$ cat config.mk
export PLATFORM = asap7
export DESIGN_NAME = conv_window_addr_gen
export DESIGN_NICKNAME = d
export VERILOG_FILES = /design/src/rtl/conv_window_addr_gen.sv
export SDC_FILE = /design/constraint.sdc
export NUM_CORES = 1
export LEC_CHECK = 0
export ABC_AREA = 1
export BUFFER_PORTS_ARGS = -buffer_cell BUFx4_ASAP7_75t_R
export CELL_PAD_IN_SITES_DETAIL_PLACEMENT = 0
export CELL_PAD_IN_SITES_GLOBAL_PLACEMENT = 1
export CORE_MARGIN = 2.5
export CORE_UTILIZATION = 45
export CORNER = BC
export DETAILED_ROUTE_END_ITERATION = 7
export PLACE_DENSITY = 0.81
export REMOVE_ABC_BUFFERS = 1
export SLEW_MARGIN = 15
export SYNTH_ARGS = -nofsm -noshare
export SYNTH_HDL_FRONTEND = slang
export SYNTH_SLANG_ARGS = --single-unit
$ cat constraint.sdc
# times in ps, capacitances in fF
create_clock -name clk -period 620 [get_ports clk]
set_clock_uncertainty 15 [all_clocks]
set_input_delay 31 -clock clk [delete_from_list [all_inputs] [get_ports clk]]
set_output_delay 31 -clock clk [all_outputs]
set_load 2 [all_outputs]
$ cat src/rtl/conv_window_addr_gen.sv
// Walks a KxK stride-1 window across an IMG_W x IMG_W feature map, emitting one
// buffer read address per valid/ready handshake plus a per-frame ping-pong bank select.
module conv_window_addr_gen #(
    parameter int IMG_W = 5,
    parameter int K     = 3,
    parameter int AW    = 5
) (
    input  logic          clk,
    input  logic          rst,
    input  logic          start,
    input  logic          out_ready,
    output logic          out_valid,
    output logic [AW-1:0] addr,
    output logic          bank_sel,
    output logic          tap_last,
    output logic          frame_last,
    output logic          busy,
    output logic          done
);

    localparam int CW = (IMG_W > 1) ? $clog2(IMG_W) : 1;
    localparam logic [CW-1:0] KMAX = CW'(K - 1);
    localparam logic [CW-1:0] OMAX = CW'(IMG_W - K);

    typedef enum logic [1:0] {
        S_IDLE,
        S_RUN,
        S_DONE
    } state_t;

    state_t state_q, state_d;

    logic [CW-1:0] kx_q, ky_q, ox_q, oy_q;
    logic [CW-1:0] kx_d, ky_d, ox_d, oy_d;

    logic          out_valid_d;
    logic [AW-1:0] addr_d;
    logic          bank_sel_d;
    logic          tap_last_d;
    logic          frame_last_d;
    logic          busy_d;
    logic          done_d;

    logic          handshake;
    logic          load;
    logic          advance;

    logic [AW:0]   row_w;
    logic [AW:0]   col_w;
    logic [AW:0]   addr_w;
    logic          tap_w;
    logic          frame_w;

    assign handshake = out_valid & out_ready;
    assign load      = (state_q == S_IDLE) && start;
    assign advance   = (state_q == S_RUN) && handshake && !frame_last;

    // Window counters: kx fastest, then ky, ox, oy. They always hold the
    // position of the address currently presented on addr.
    always_comb begin
        // NOTE: every combinational output gets a default first so no path
        // through the block leaves it unassigned, which would infer a latch.
        kx_d = kx_q;
        ky_d = ky_q;
        ox_d = ox_q;
        oy_d = oy_q;
        if (load) begin
            kx_d = '0;
            ky_d = '0;
            ox_d = '0;
            oy_d = '0;
        end else if (advance) begin
            if (kx_q == KMAX) begin
                kx_d = '0;
                if (ky_q == KMAX) begin
                    ky_d = '0;
                    if (ox_q == OMAX) begin
                        ox_d = '0;
                        oy_d = (oy_q == OMAX) ? '0 : oy_q + CW'(1);
                    end else begin
                        ox_d = ox_q + CW'(1);
                    end
                end else begin
                    ky_d = ky_q + CW'(1);
                end
            end else begin
                kx_d = kx_q + CW'(1);
            end
        end
    end

    // Address and flags for the next counter position; one bit of headroom
    // keeps the intermediate sums exact before truncation to AW.
    always_comb begin
        row_w   = (AW+1)'(oy_d) + (AW+1)'(ky_d);
        col_w   = (AW+1)'(ox_d) + (AW+1)'(kx_d);
        addr_w  = row_w * (AW+1)'(IMG_W) + col_w;
        tap_w   = (kx_d == KMAX) && (ky_d == KMAX);
        frame_w = tap_w && (ox_d == OMAX) && (oy_d == OMAX);
    end

    always_comb begin
        state_d      = state_q;
        out_valid_d  = out_valid;
        addr_d       = addr;
        bank_sel_d   = bank_sel;
        tap_last_d   = tap_last;
        frame_last_d = frame_last;
        done_d       = 1'b0;

        case (state_q)
            S_IDLE: begin
                if (start) begin
                    state_d      = S_RUN;
                    out_valid_d  = 1'b1;
                    addr_d       = addr_w[AW-1:0];
                    tap_last_d   = tap_w;
                    frame_last_d = frame_w;
                end
            end
            S_RUN: begin
                if (handshake) begin
                    if (frame_last) begin
                        state_d      = S_DONE;
                        out_valid_d  = 1'b0;
                        tap_last_d   = 1'b0;
                        frame_last_d = 1'b0;
                        done_d       = 1'b1;
                        bank_sel_d   = ~bank_sel;
                    end else begin
                        addr_d       = addr_w[AW-1:0];
                        tap_last_d   = tap_w;
                        frame_last_d = frame_w;
                    end
                end
            end
            S_DONE: begin
                state_d = S_IDLE;
            end
            default: begin
                state_d = S_IDLE;
            end
        endcase

        busy_d = (state_d != S_IDLE);
    end

    always_ff @(posedge clk) begin
        // NOTE: sequential state uses non-blocking assignments so every
        // register samples pre-edge values regardless of statement order.
        if (rst) begin
            state_q    <= S_IDLE;
            kx_q       <= '0;
            ky_q       <= '0;
            ox_q       <= '0;
            oy_q       <= '0;
            out_valid  <= 1'b0;
            addr       <= '0;
            bank_sel   <= 1'b0;
            tap_last   <= 1'b0;
            frame_last <= 1'b0;
            busy       <= 1'b0;
            done       <= 1'b0;
        end else begin
            state_q    <= state_d;
            kx_q       <= kx_d;
            ky_q       <= ky_d;
            ox_q       <= ox_d;
            oy_q       <= oy_d;
            out_valid  <= out_valid_d;
            addr       <= addr_d;
            bank_sel   <= bank_sel_d;
            tap_last   <= tap_last_d;
            frame_last <= frame_last_d;
            busy       <= busy_d;
            done       <= done_d;
        end
    end

endmodule

$ cat asap7_excerpts/config.mk
# From asap7/config.mk (excerpt)
# The design's config.mk overrides what is set with ?=.
export DONT_USE_CELLS          = *x1p*_ASAP7* *xp*_ASAP7*
export DONT_USE_CELLS          += SDF* ICG*
export MIN_ROUTING_LAYER       ?= M2
export MIN_CLK_ROUTING_LAYER   ?= M4
export MAX_ROUTING_LAYER       ?= M7
$ cat asap7_excerpts/tech.lef
# From asap7/lef/asap7_tech_1x_201209.lef (excerpt)
LAYER M2
  TYPE ROUTING ;
  DIRECTION HORIZONTAL ;
  WIDTH 0.018 ;
  PITCH 0.045 0.036 ;
END M2
LAYER M3
  TYPE ROUTING ;
  DIRECTION VERTICAL ;
  PITCH 0.036 ;
  WIDTH 0.018 ;
END M3
LAYER M4
  TYPE ROUTING ;
  DIRECTION HORIZONTAL ;
  PITCH 0.048 ;
  WIDTH 0.024 ;
END M4
LAYER M5
  TYPE ROUTING ;
  DIRECTION VERTICAL ;
  PITCH 0.048 ;
  WIDTH 0.024 ;
END M5
LAYER M6
  TYPE ROUTING ;
  DIRECTION HORIZONTAL ;
  PITCH 0.064 ;
  WIDTH 0.032 ;
END M6
LAYER M7
  TYPE ROUTING ;
  DIRECTION VERTICAL ;
  PITCH 0.064 ;
  WIDTH 0.032 ;
  TYPE ROUTING ;
  DIRECTION VERTICAL ;
END M7
# From asap7/lef/asap7sc7p5t_28_R_1x_220121a.lef (excerpt)
SITE asap7sc7p5t
  CLASS CORE ;
  SIZE 0.054 BY 0.270 ;
END asap7sc7p5t
$ cat asap7_excerpts/setRC.tcl
# From asap7/setRC.tcl (excerpt)
# Resistance in kohm and capacitance in fF, per um of wire. Final timing uses extracted values instead.
set_layer_rc -layer M2 -resistance 4.62311E-02 -capacitance 1.84542E-01
set_layer_rc -layer M3 -resistance 3.63251E-02 -capacitance 1.53955E-01
set_layer_rc -layer M4 -resistance 2.03083E-02 -capacitance 1.89434E-01
set_layer_rc -layer M5 -resistance 1.93005E-02 -capacitance 1.71593E-01
set_layer_rc -layer M6 -resistance 1.18619E-02 -capacitance 1.76146E-01
set_layer_rc -layer M7 -resistance 1.25311E-02 -capacitance 1.47030E-01
set_wire_rc -signal -resistance 3.23151E-02 -capacitance 1.73323E-01
set_wire_rc -clock -resistance 5.13971E-02 -capacitance 1.44549E-01
$ cat asap7_excerpts/cells.lib
/* Parts of the Liberty data used for synthesis and timing (excerpt, values as in the source).
   Cells: for some kinds of gate, the type with the most total area after synthesis. Some cells of
   the worst setup path after layout are included. Delay tables are given for some arcs of that
   path, cut to the rows and columns near its slews and loads. Of an arc's conditions, only those
   that set its delay on the path are kept. Further tables are examples, with their first few index
   points only. All files have the units and conditions of the first. Everything else is left out.
   */
/* asap7/lib/NLDM/asap7sc7p5t_AO_RVT_FF_nldm_211120.lib.gz */
library (asap7sc7p5t_AO_RVT_FF_nldm_211120) {
  delay_model : table_lookup;
  capacitive_load_unit (1,ff);
  leakage_power_unit : "1pW";
  time_unit : "1ps";
  voltage_unit : "1V";
  nom_temperature : 0;
  nom_voltage : 0.77;
  operating_conditions (PVT_0P77V_0C) {
    process : 1;
    temperature : 0;
    voltage : 0.77;
  }
  lu_table_template (delay_template_7x7_x1) {
    variable_1 : input_net_transition;
    variable_2 : total_output_net_capacitance;
  }
  cell (AOI21x1_ASAP7_75t_R) {
    area : 0.11664;
    leakage_power () {
      value : 80.7926;
    }
    pin (Y) {
      direction : output;
      function : "(!A1 * !B) + (!A2 * !B)";
      timing () {
        related_pin : "A2";
        timing_sense : negative_unate;
        timing_type : combinational;
        cell_rise (delay_template_7x7_x1) {
          index_1 ("5, 10, 20");
          index_2 ("0.36, 0.72");
          values ( \
            "6.61904, 7.57595", \
            "7.76555, 8.77546", \
            "9.39493, 10.5845" \
          );
        }
      }
    }
    pin (A1) {
      direction : input;
      capacitance : 1.23979;
    }
    pin (A2) {
      direction : input;
      capacitance : 1.08977;
    }
    pin (B) {
      direction : input;
      capacitance : 1.24162;
    }
  }
}
/* asap7/lib/NLDM/asap7sc7p5t_INVBUF_RVT_FF_nldm_220122.lib.gz */
library (asap7sc7p5t_INVBUF_RVT_FF_nldm_211120) {
  lu_table_template (delay_template_7x7_x1) {
    variable_1 : input_net_transition;
    variable_2 : total_output_net_capacitance;
  }
  cell (INVx2_ASAP7_75t_R) {
    area : 0.05832;
    pin (Y) {
      direction : output;
      function : "!A";
      timing () {
        related_pin : "A";
        timing_sense : negative_unate;
        timing_type : combinational;
        cell_fall (delay_template_7x7_x1) {
          index_1 ("20, 40");
          index_2 ("1.44, 2.88, 5.76");
          values ( \
            "7.02784, 9.84565, 14.151", \
            "8.81972, 12.6278, 18.3764" \
          );
        }
      }
    }
    pin (A) {
      direction : input;
      capacitance : 1.32045;
    }
  }
}
/* asap7/lib/NLDM/asap7sc7p5t_SIMPLE_RVT_FF_nldm_211120.lib.gz */
library (asap7sc7p5t_SIMPLE_RVT_FF_nldm_250407) {
  lu_table_template (delay_template_7x7) {
    variable_1 : input_net_transition;
    variable_2 : total_output_net_capacitance;
  }
  power_lut_template (power_template_7x7) {
    variable_1 : input_transition_time;
    variable_2 : total_output_net_capacitance;
  }
  cell (FAx1_ASAP7_75t_R) {
    area : 0.20412;
    pin (CON) {
      direction : output;
      function : "(!A * !B) + (!A * !CI) + (!B * !CI)";
    }
    pin (SN) {
      direction : output;
      function : "(A * B * !CI) + (A * !B * CI) + (!A * B * CI) + (!A * !B * !CI)";
      timing () {
        related_pin : "CI";
        timing_sense : positive_unate;
        timing_type : combinational;
        when : "(!A * B)";
        cell_fall (delay_template_7x7) {
          index_1 ("20, 40");
          index_2 ("1.44, 2.88, 5.76");
          values ( \
            "39.8049, 57.9584, 93.8075", \
            "45.6047, 64.1416, 100.149" \
          );
        }
      }
      timing () {
        related_pin : "CI";
        timing_sense : non_unate;
        timing_type : combinational;
        cell_fall (delay_template_7x7) {
          index_1 ("20, 40");
          index_2 ("0.72, 1.44, 2.88, 5.76");
          values ( \
            "30.5261, 39.8049, 57.9584, 93.8075", \
            "35.7476, 45.6047, 64.1416, 100.149" \
          );
        }
      }
    }
    pin (A) {
      direction : input;
      capacitance : 2.04328;
    }
    pin (B) {
      direction : input;
      capacitance : 2.24198;
    }
    pin (CI) {
      direction : input;
      capacitance : 1.65129;
    }
  }
  cell (NAND2x1_ASAP7_75t_R) {
    area : 0.08748;
    cell_leakage_power : 73.0228;
    leakage_power () {
      value : 73.0228;
    }
    pin (Y) {
      direction : output;
      function : "(!A) + (!B)";
      internal_power () {
        related_pin : "B";
        rise_power (power_template_7x7) {
          index_1 ("5, 10, 20");
          index_2 ("0.72, 1.44");
          values ( \
            "0.258992, 0.283162", \
            "0.236216, 0.257186", \
            "0.228164, 0.240709" \
          );
        }
      }
    }
    pin (A) {
      direction : input;
      capacitance : 1.07898;
    }
    pin (B) {
      direction : input;
      capacitance : 1.08055;
    }
  }
  cell (NAND2x2_ASAP7_75t_R) {
    area : 0.1458;
    pin (Y) {
      direction : output;
      function : "(!A) + (!B)";
      timing () {
        related_pin : "B";
        timing_sense : negative_unate;
        timing_type : combinational;
        cell_rise (delay_template_7x7) {
          index_1 ("40, 80");
          index_2 ("2.88, 5.76, 11.52");
          values ( \
            "17.103, 22.9483, 32.1045", \
            "23.1983, 30.8732, 42.9056" \
          );
        }
      }
    }
    pin (A) {
      direction : input;
      capacitance : 2.09909;
    }
    pin (B) {
      direction : input;
      capacitance : 2.22176;
    }
  }
  cell (XOR2x2_ASAP7_75t_R) {
    area : 0.16038;
    pin (Y) {
      direction : output;
      function : "(A * !B) + (!A * B)";
      timing () {
        related_pin : "B";
        timing_sense : non_unate;
        timing_type : combinational;
        cell_rise (delay_template_7x7) {
          index_1 ("10, 20, 40");
          index_2 ("2.88, 5.76, 11.52");
          values ( \
            "28.0178, 32.4869, 40.5247", \
            "30.9757, 35.4471, 43.4804", \
            "35.3928, 39.8584, 47.8967" \
          );
        }
      }
    }
    pin (A) {
      direction : input;
      capacitance : 0.995826;
    }
    pin (B) {
      direction : input;
      capacitance : 1.08174;
    }
  }
}
/* asap7/lib/NLDM/asap7sc7p5t_SEQ_RVT_FF_nldm_220123.lib */
library (asap7sc7p5t_SEQ_RVT_FF_nldm_220123) {
  power_lut_template (passive_power_template_7x1) {
    variable_1 : input_transition_time;
  }
  cell (DFFHQNx1_ASAP7_75t_R) {
    area : 0.2916;
    leakage_power () {
      value : 150.698;
    }
    pin (QN) {
      direction : output;
      function : "IQN";
    }
    pin (CLK) {
      direction : input;
      capacitance : 0.52201;
      internal_power () {
        when : "(!D * !QN)";
        fall_power (passive_power_template_7x1) {
          index_1 ("5, 10");
          values ( \
            "0.729938, 0.724046" \
          );
        }
      }
    }
    pin (D) {
      direction : input;
      capacitance : 0.62135;
    }
    ff (IQN,IQNN) {
      clocked_on : "CLK";
      next_state : "!D";
    }
  }
}
After elaboration in Yosys (flattened, before gate mapping)
Index checks and enable logic that the tools add are counted.
- add/sub/neg operators: 7
- multipliers: 1
- eq/ne operators: 13
- muxes and demuxes: 39
- bitwise operators: 4
- reduce and logical (&&, ||, !) cells: 15
- operator list (kind ; count):
    $mux W3 ; 18
    $eq A3 B2 Y1 const B ; 8
    $mux W5 ; 3
    $add A3 B1 Y3 const B ; 4
    $mux W1 ; 10
    $pmux W5 S2 ; 1
    $add A3 B3 Y4 ; 2
    $ne A2 B2 Y1 const B ; 4
    $reduce_and A4 Y1 ; 2
    $logic_and A1 B1 Y1 ; 6
    $mux W2 ; 3
    $pmux W1 S2 ; 3
    $reduce_and A3 Y1 ; 2
    $add A5 B4 Y5 ; 1
    $mul A4 B3 Y5 const B ; 1
    $pmux W2 S2 ; 1
    $reduce_bool A2 Y1 ; 2
    $not A1 Y1 ; 3
    $reduce_or A3 Y1 ; 1
    $eq A2 B1 Y1 const B ; 1
    $logic_not A2 Y1 ; 1
    $and A1 B1 Y1 ; 1
    $logic_not A1 Y1 ; 1
- register bits after elaboration: 25
- input bits: 4
- output and inout bits: 11

Logic depth before layout (Yosys ltp)
- word-level depth: 13
- depth in mapped cells: 20
- depth with buffers taken out: 20

Worst setup path after synthesis
No wires, ideal clock.
- kind: reg2reg
- from: register kx_q[0]
- to: register addr[4]
- arrival: 418.9 ps
- data required time: 589.6 ps
- slack: 170.7 ps
- stages on the path, launching flop included: 18
- buffers on the path: 0
- clock period less this slack: 449.3 ps
- cells stage by stage: DFFHQNx1 > NAND3x2 > NOR3x2 > NAND2x2 > OAI21x1 > AOI21x1 > XNOR2x1 > INVx2 > XOR2x2 > FAx1 > FAx1 > FAx1 > FAx1 > INVx1 > OAI21x1 > NAND2x1 > AOI21x1 > AOI21x1
- cells in the longest elaborated chain, start to end: 10
- elaborated cells between the ends (all ways): 22
- those cells by class: add/sub: 4; mul: 1; eq/ne: 1; mux: 16
- ends and longest elaborated chain (element ; line ; RTL):
    start: declaration ; 33 ; logic [CW-1:0] kx_q, ky_q, ox_q, oy_q;
    start signal: assignment ; 166 ; kx_q <= kx_d;
    $eq A3 B2 Y1 ; 73 ; if (kx_q == KMAX) begin
    $mux W3 ; 73 ;
    $mux W3 ; 72 ; end else if (advance) begin
    $mux W3 ; 67 ; if (load) begin
    $add A3 B3 Y4 ; 95 ; row_w = (AW+1)'(oy_d) + (AW+1)'(ky_d);
    $mul A4 B3 Y5 ; 97 ; addr_w = row_w * (AW+1)'(IMG_W) + col_w;
    $add A5 B4 Y5 * ; 97 ;
    $mux W5 ; 123 ; if (frame_last) begin
    $mux W5 ; 122 ; if (handshake) begin
    $pmux W5 S2 * ; 111 ; case (state_q)
    end signal: assignment ; 171 ; addr <= addr_d;
    end: declaration ; 13 ; output logic [AW-1:0] addr,
Every way passes the cells marked *; elsewhere a longest branch is shown, timed or not. The select of a mux whose other input is x is not followed.
A chain may end at the register's enable or synchronous reset.

Final worst setup path
Ends and elaborated chain as after synthesis.

Use of the excerpt's cells after synthesis
- cells by type (cell type ; count ; area of all instances (um^2)):
    DFFHQNx1 ; 25 ; 7.290
    NAND2x1 ; 23 ; 2.012
    AOI21x1 ; 15 ; 1.750
    XOR2x2 ; 10 ; 1.604
    FAx1 ; 5 ; 1.021
    NAND2x2 ; 5 ; 0.729
    INVx2 ; 11 ; 0.642
    other types (26) ; 144 ; 14.274
    total ; 238 ; 29.320

Worst setup path after layout, arc by arc
Loads are pin plus wire capacitance. Wire resistance can move a delay away from a plain table lookup.
- kind: reg2reg
- launch clock arrival: 37.6 ps
- arc by arc (cell type ; pins ; transitions ; wire delay to the input (ps) ; slew at the input (ps) ; load capacitance (fF) ; cell delay (ps)):
    DFFHQNx1 ; CLK to QN ; rise to fall ; 0.0 ; 32.9 ; 5.78 ; 57.0
    NAND3x2 ; C to Y ; fall to rise ; 0.4 ; 39.4 ; 7.21 ; 30.3
    NOR3x2 ; C to Y ; rise to fall ; 1.6 ; 37.7 ; 12.60 ; 32.9
    NAND2x2 ; B to Y ; fall to rise ; 1.6 ; 46.0 ; 3.98 ; 20.2
    OAI21x1 ; A2 to Y ; rise to fall ; 0.2 ; 24.1 ; 2.82 ; 13.7
    AOI21x1 ; A1 to Y ; fall to rise ; 0.2 ; 19.0 ; 4.34 ; 19.3
    XNOR2x1 ; B to Y ; rise to rise ; 0.9 ; 45.5 ; 3.04 ; 24.2
    INVx2 ; A to Y ; rise to fall ; 0.4 ; 28.7 ; 2.43 ; 9.9
    XOR2x2 ; B to Y ; fall to rise ; 0.2 ; 12.7 ; 6.41 ; 34.0
    FAx1 ; CI to SN ; rise to fall ; 0.2 ; 23.9 ; 1.76 ; 44.7
    FAx1 ; CI to SN ; fall to fall ; 0.2 ; 39.1 ; 1.78 ; 49.5
    FAx1 ; CI to CON ; fall to rise ; 0.1 ; 40.3 ; 1.73 ; 29.4
    FAx1 ; CI to CON ; rise to fall ; 0.1 ; 40.3 ; 2.26 ; 27.4
    INVx1 ; A to Y ; fall to rise ; 0.1 ; 36.1 ; 1.44 ; 14.6
    OAI21x1 ; B to Y ; rise to fall ; 0.1 ; 17.6 ; 2.54 ; 13.7
    NAND2x1 ; A to Y ; fall to rise ; 0.2 ; 17.7 ; 1.14 ; 12.9
    AOI21x1 ; A2 to Y ; rise to fall ; 0.1 ; 14.0 ; 1.17 ; 8.5
    AOI21x1 ; A2 to Y ; fall to rise ; 0.1 ; 12.2 ; 0.71 ; 9.1
- arrival: 495.6 ps
- data required time: 637.1 ps
- slack: 141.5 ps

==> results.tsv <==
stage	metric	value	unit
status	status	complete, no violations	
power	cellPowerDensity	3560	nW/µm²
logic_synthesis	postSynthCellCount	238	
final_layout	final_area	32.5	µm²
power	switchingPower	0.0288	mW
die	die_width	13.1	µm
detailed_routing	dr.pass1.iters	3	
final_layout	fin_nets	262	
detailed_routing	remaining_drc_errors	0	
final_layout	drive_above_1_share	32.9	%
min_path	hold_path.class	in2reg	
place	placed_cells	305	
global_route	grt_overflow_total	0	
sta	tightest_slew	87.3	ps
cts	clk_path_buf_depth	2	
power	seqPwrFrac	55.0	%
logic_synthesis	ys_types	33	
final_layout	instances_no_fill	310	
die	die-area	171	µm²
sta	setup_tns	0	ps
final_layout	fill_cells	343	
die	initial_utilization	46.9	%
worst_setup_path	cp-end-kind	flip-flop	
logic_synthesis	ys_seq_area_share	24.9	%
logic_synthesis	ys_warn_count	1	
sta	slew_violations	0	
sta	rsz0062_at_grt	no	
logic_synthesis	synth-seq-cells	25	
final_layout	mostFrequentLayoutCell	INVx1	
worst_setup_path	required	637	ps
detailed_routing	vias	1802	
sta	finalCriticalPeriod	479	ps
die	rows	29	
cts	h-tree-depth	1	
power	total_leakage_power	20.9	nW
cts	cts-root-buf	BUFx2	
sta	hold_viol	0	
detailed_routing	drt_iter0_drc	17	
final_layout	area_growth	10.9	%
detailed_routing	via_per_inst	5.81	
sta	period_share	77.2	%
power	power.share.clock	31.8	%
cts	cts_num_sinks	25	
place	place_hpwl	406	µm
detailed_routing	ant_nets	0	
power	peakVddDrop	0.00137	V
global_route	track_usage	3.75	%
place	place_ws	139	ps
final_layout	mostFrequentLayoutCells	34 x INVx1, 25 x DFFHQNx1, 23 x NAND2x1	
cts	clk_latency	38	ps
place	place.gp.congestion	0.507	
die	core_area	62.6	µm²
final_layout	diodes	0	
cts	path_clk_slew	33	ps
worst_setup_path	crit_fanout	8	
detailed_routing	wl_per_cell	1.57	µm
sta	holdWs	6.87	ps
power	swShare	24.8	%
cts	numCtsBuffers	3	
die	io_pins	15	
sta	worst_slack	141	ps
worst_setup_path	cp_data_arrival_time	496	ps
sta	max_freq	2.09	GHz
global_route	grt_pass1_vias	1781	
detailed_routing	wl	486	µm
logic_synthesis	synth.cell_area	29.3	µm²
place	place_area	32.0	µm²
power	share_comb_of_total_power	13.3	%
logic_synthesis	syn_avg_cell_area	0.123	µm²
power	p_int	0.0870	mW
cts	cts_tree	done	
die	die_h	13.1	µm
cts	cts_post_setup_buffers_inserted	0	
global_route	grt_pass1_wl	841	µm
place	io_buffers	14	
sta	relSlewSlack	72.7	%
sta	finalSetupViolCount	0	
worst_setup_path	start_kind	flip-flop	
job	max_cap_viol_count	0	
worst_setup_path	critical_path_class	reg2reg	
global_route	grt_max_degree	16	
-- Yosys cell counts, drive strengths merged --
master / count / area, µm²
AO21: 3 / 0.262
NAND3: 13 / 2.61
NOR3: 2 / 0.452
XNOR2: 2 / 0.335
AND3: 9 / 0.919
NAND2: 28 / 2.74
OAI21: 14 / 1.63
DFFHQN: 25 / 7.29
NOR2: 23 / 2.19
AOI22: 1 / 0.146
XOR2: 12 / 1.95
BUF: 5 / 0.437
OA211: 1 / 0.117
INV: 48 / 2.39
OR4: 8 / 0.816
AOI21: 15 / 1.75
OA21: 11 / 1.12
FA: 5 / 1.02
OR3: 1 / 0.0875
AND2: 12 / 1.05
-- worst paths after layout --
kind                 start        to  slack, ps  depth (start not counted)
hold reg to reg   bank_sel  bank_sel         29                          1
setup reg to reg   kx_q[0]   addr[4]        141                         17
hold / removal         rst  tap_last          7                          3
setup / recovery   kx_q[0]   addr[4]        141                         17
-- state kept, by name, summed over array words and instances (netlist names), 2 cells and up --
name,flops
kx_q,3
addr,5
ox_q,3
ky_q,3
oy_q,3
state_q,2
-- power by group through the flow --
stage	Sequential [mW]	Clock, mW	Combinational, mW
after global placement	0.0660	0	0.0154
after global routing	0.0638	0.0391	0.0163
after detailed placement	0.0660	0	0.0154
after floorplan	0.0659	0	0.0107
after CTS	0.0636	0.0373	0.0156
final	0.0636	0.0368	0.0154
-- worst max-delay path, cell delays in order, from the launching register on --
cell and delay [ps]:
DFFHQNx1 57, NAND3x2 30, NOR3x2 33, NAND2x2 20, OAI21x1 14, AOI21x1 19, XNOR2x1 24, INVx2 10
XOR2x2 34, FAx1 45, FAx1 49, FAx1 29, FAx1 27, INVx1 15, OAI21x1 14, NAND2x1 13
AOI21x1 8, AOI21x1 9
-- final cells by class --
cell class	instances	area (µm²)	share of cell area [%]
Timing Repair Buffer	15	1.50	4.62
Multi-Input combinational cell	160	19.2	59.0
Sequential cell	25	7.29	22.4
Tap cell	58	1.69	5.20
Inverter	48	2.39	7.35
Clock buffer	4	0.452	1.39
-- per-layer routing --
layer | vias to the layer above | wire length (µm) | global-route usage (%)
M7 | - | 0 | 0
M6 | 0 | 0 | 0
M5 | 0 | 14 | 1.21
M4 | 11 | 16 | 0.403
M3 | 52 | 245 | 7.77
M2 | 984 | 209 | 8.56
M1 | 755 | - | -
-- kinds of logic (layout without fill, tap and decap cells) --
family,Yosys count,in the layout,synth area share [%]
compound gates,45,45,17.2
xor+xnor,14,14,7.81
fa+ha+maj,5,5,3.48
buf+inv,53,67,9.65
flops,25,25,24.9
simple gates,96,96,37.0
-- what timing repair did --
item / in CTS / in global routing
endpoints found under the hold margin: 7 / 0
hold buffers: 1 / 0
resized for setup: 0 / 0
-- per-stage QoR --
stage | total power [mW] | util, %
global route | 0.119 | 52.0
floorplan | 0.0766 | -
finish | 0.116 | 52.0
global placement | 0.0814 | 51.1
detailed placement | 0.0814 | 51.1
CTS | 0.117 | 52.0
Note: power is estimated with default switching activity, not from simulation.
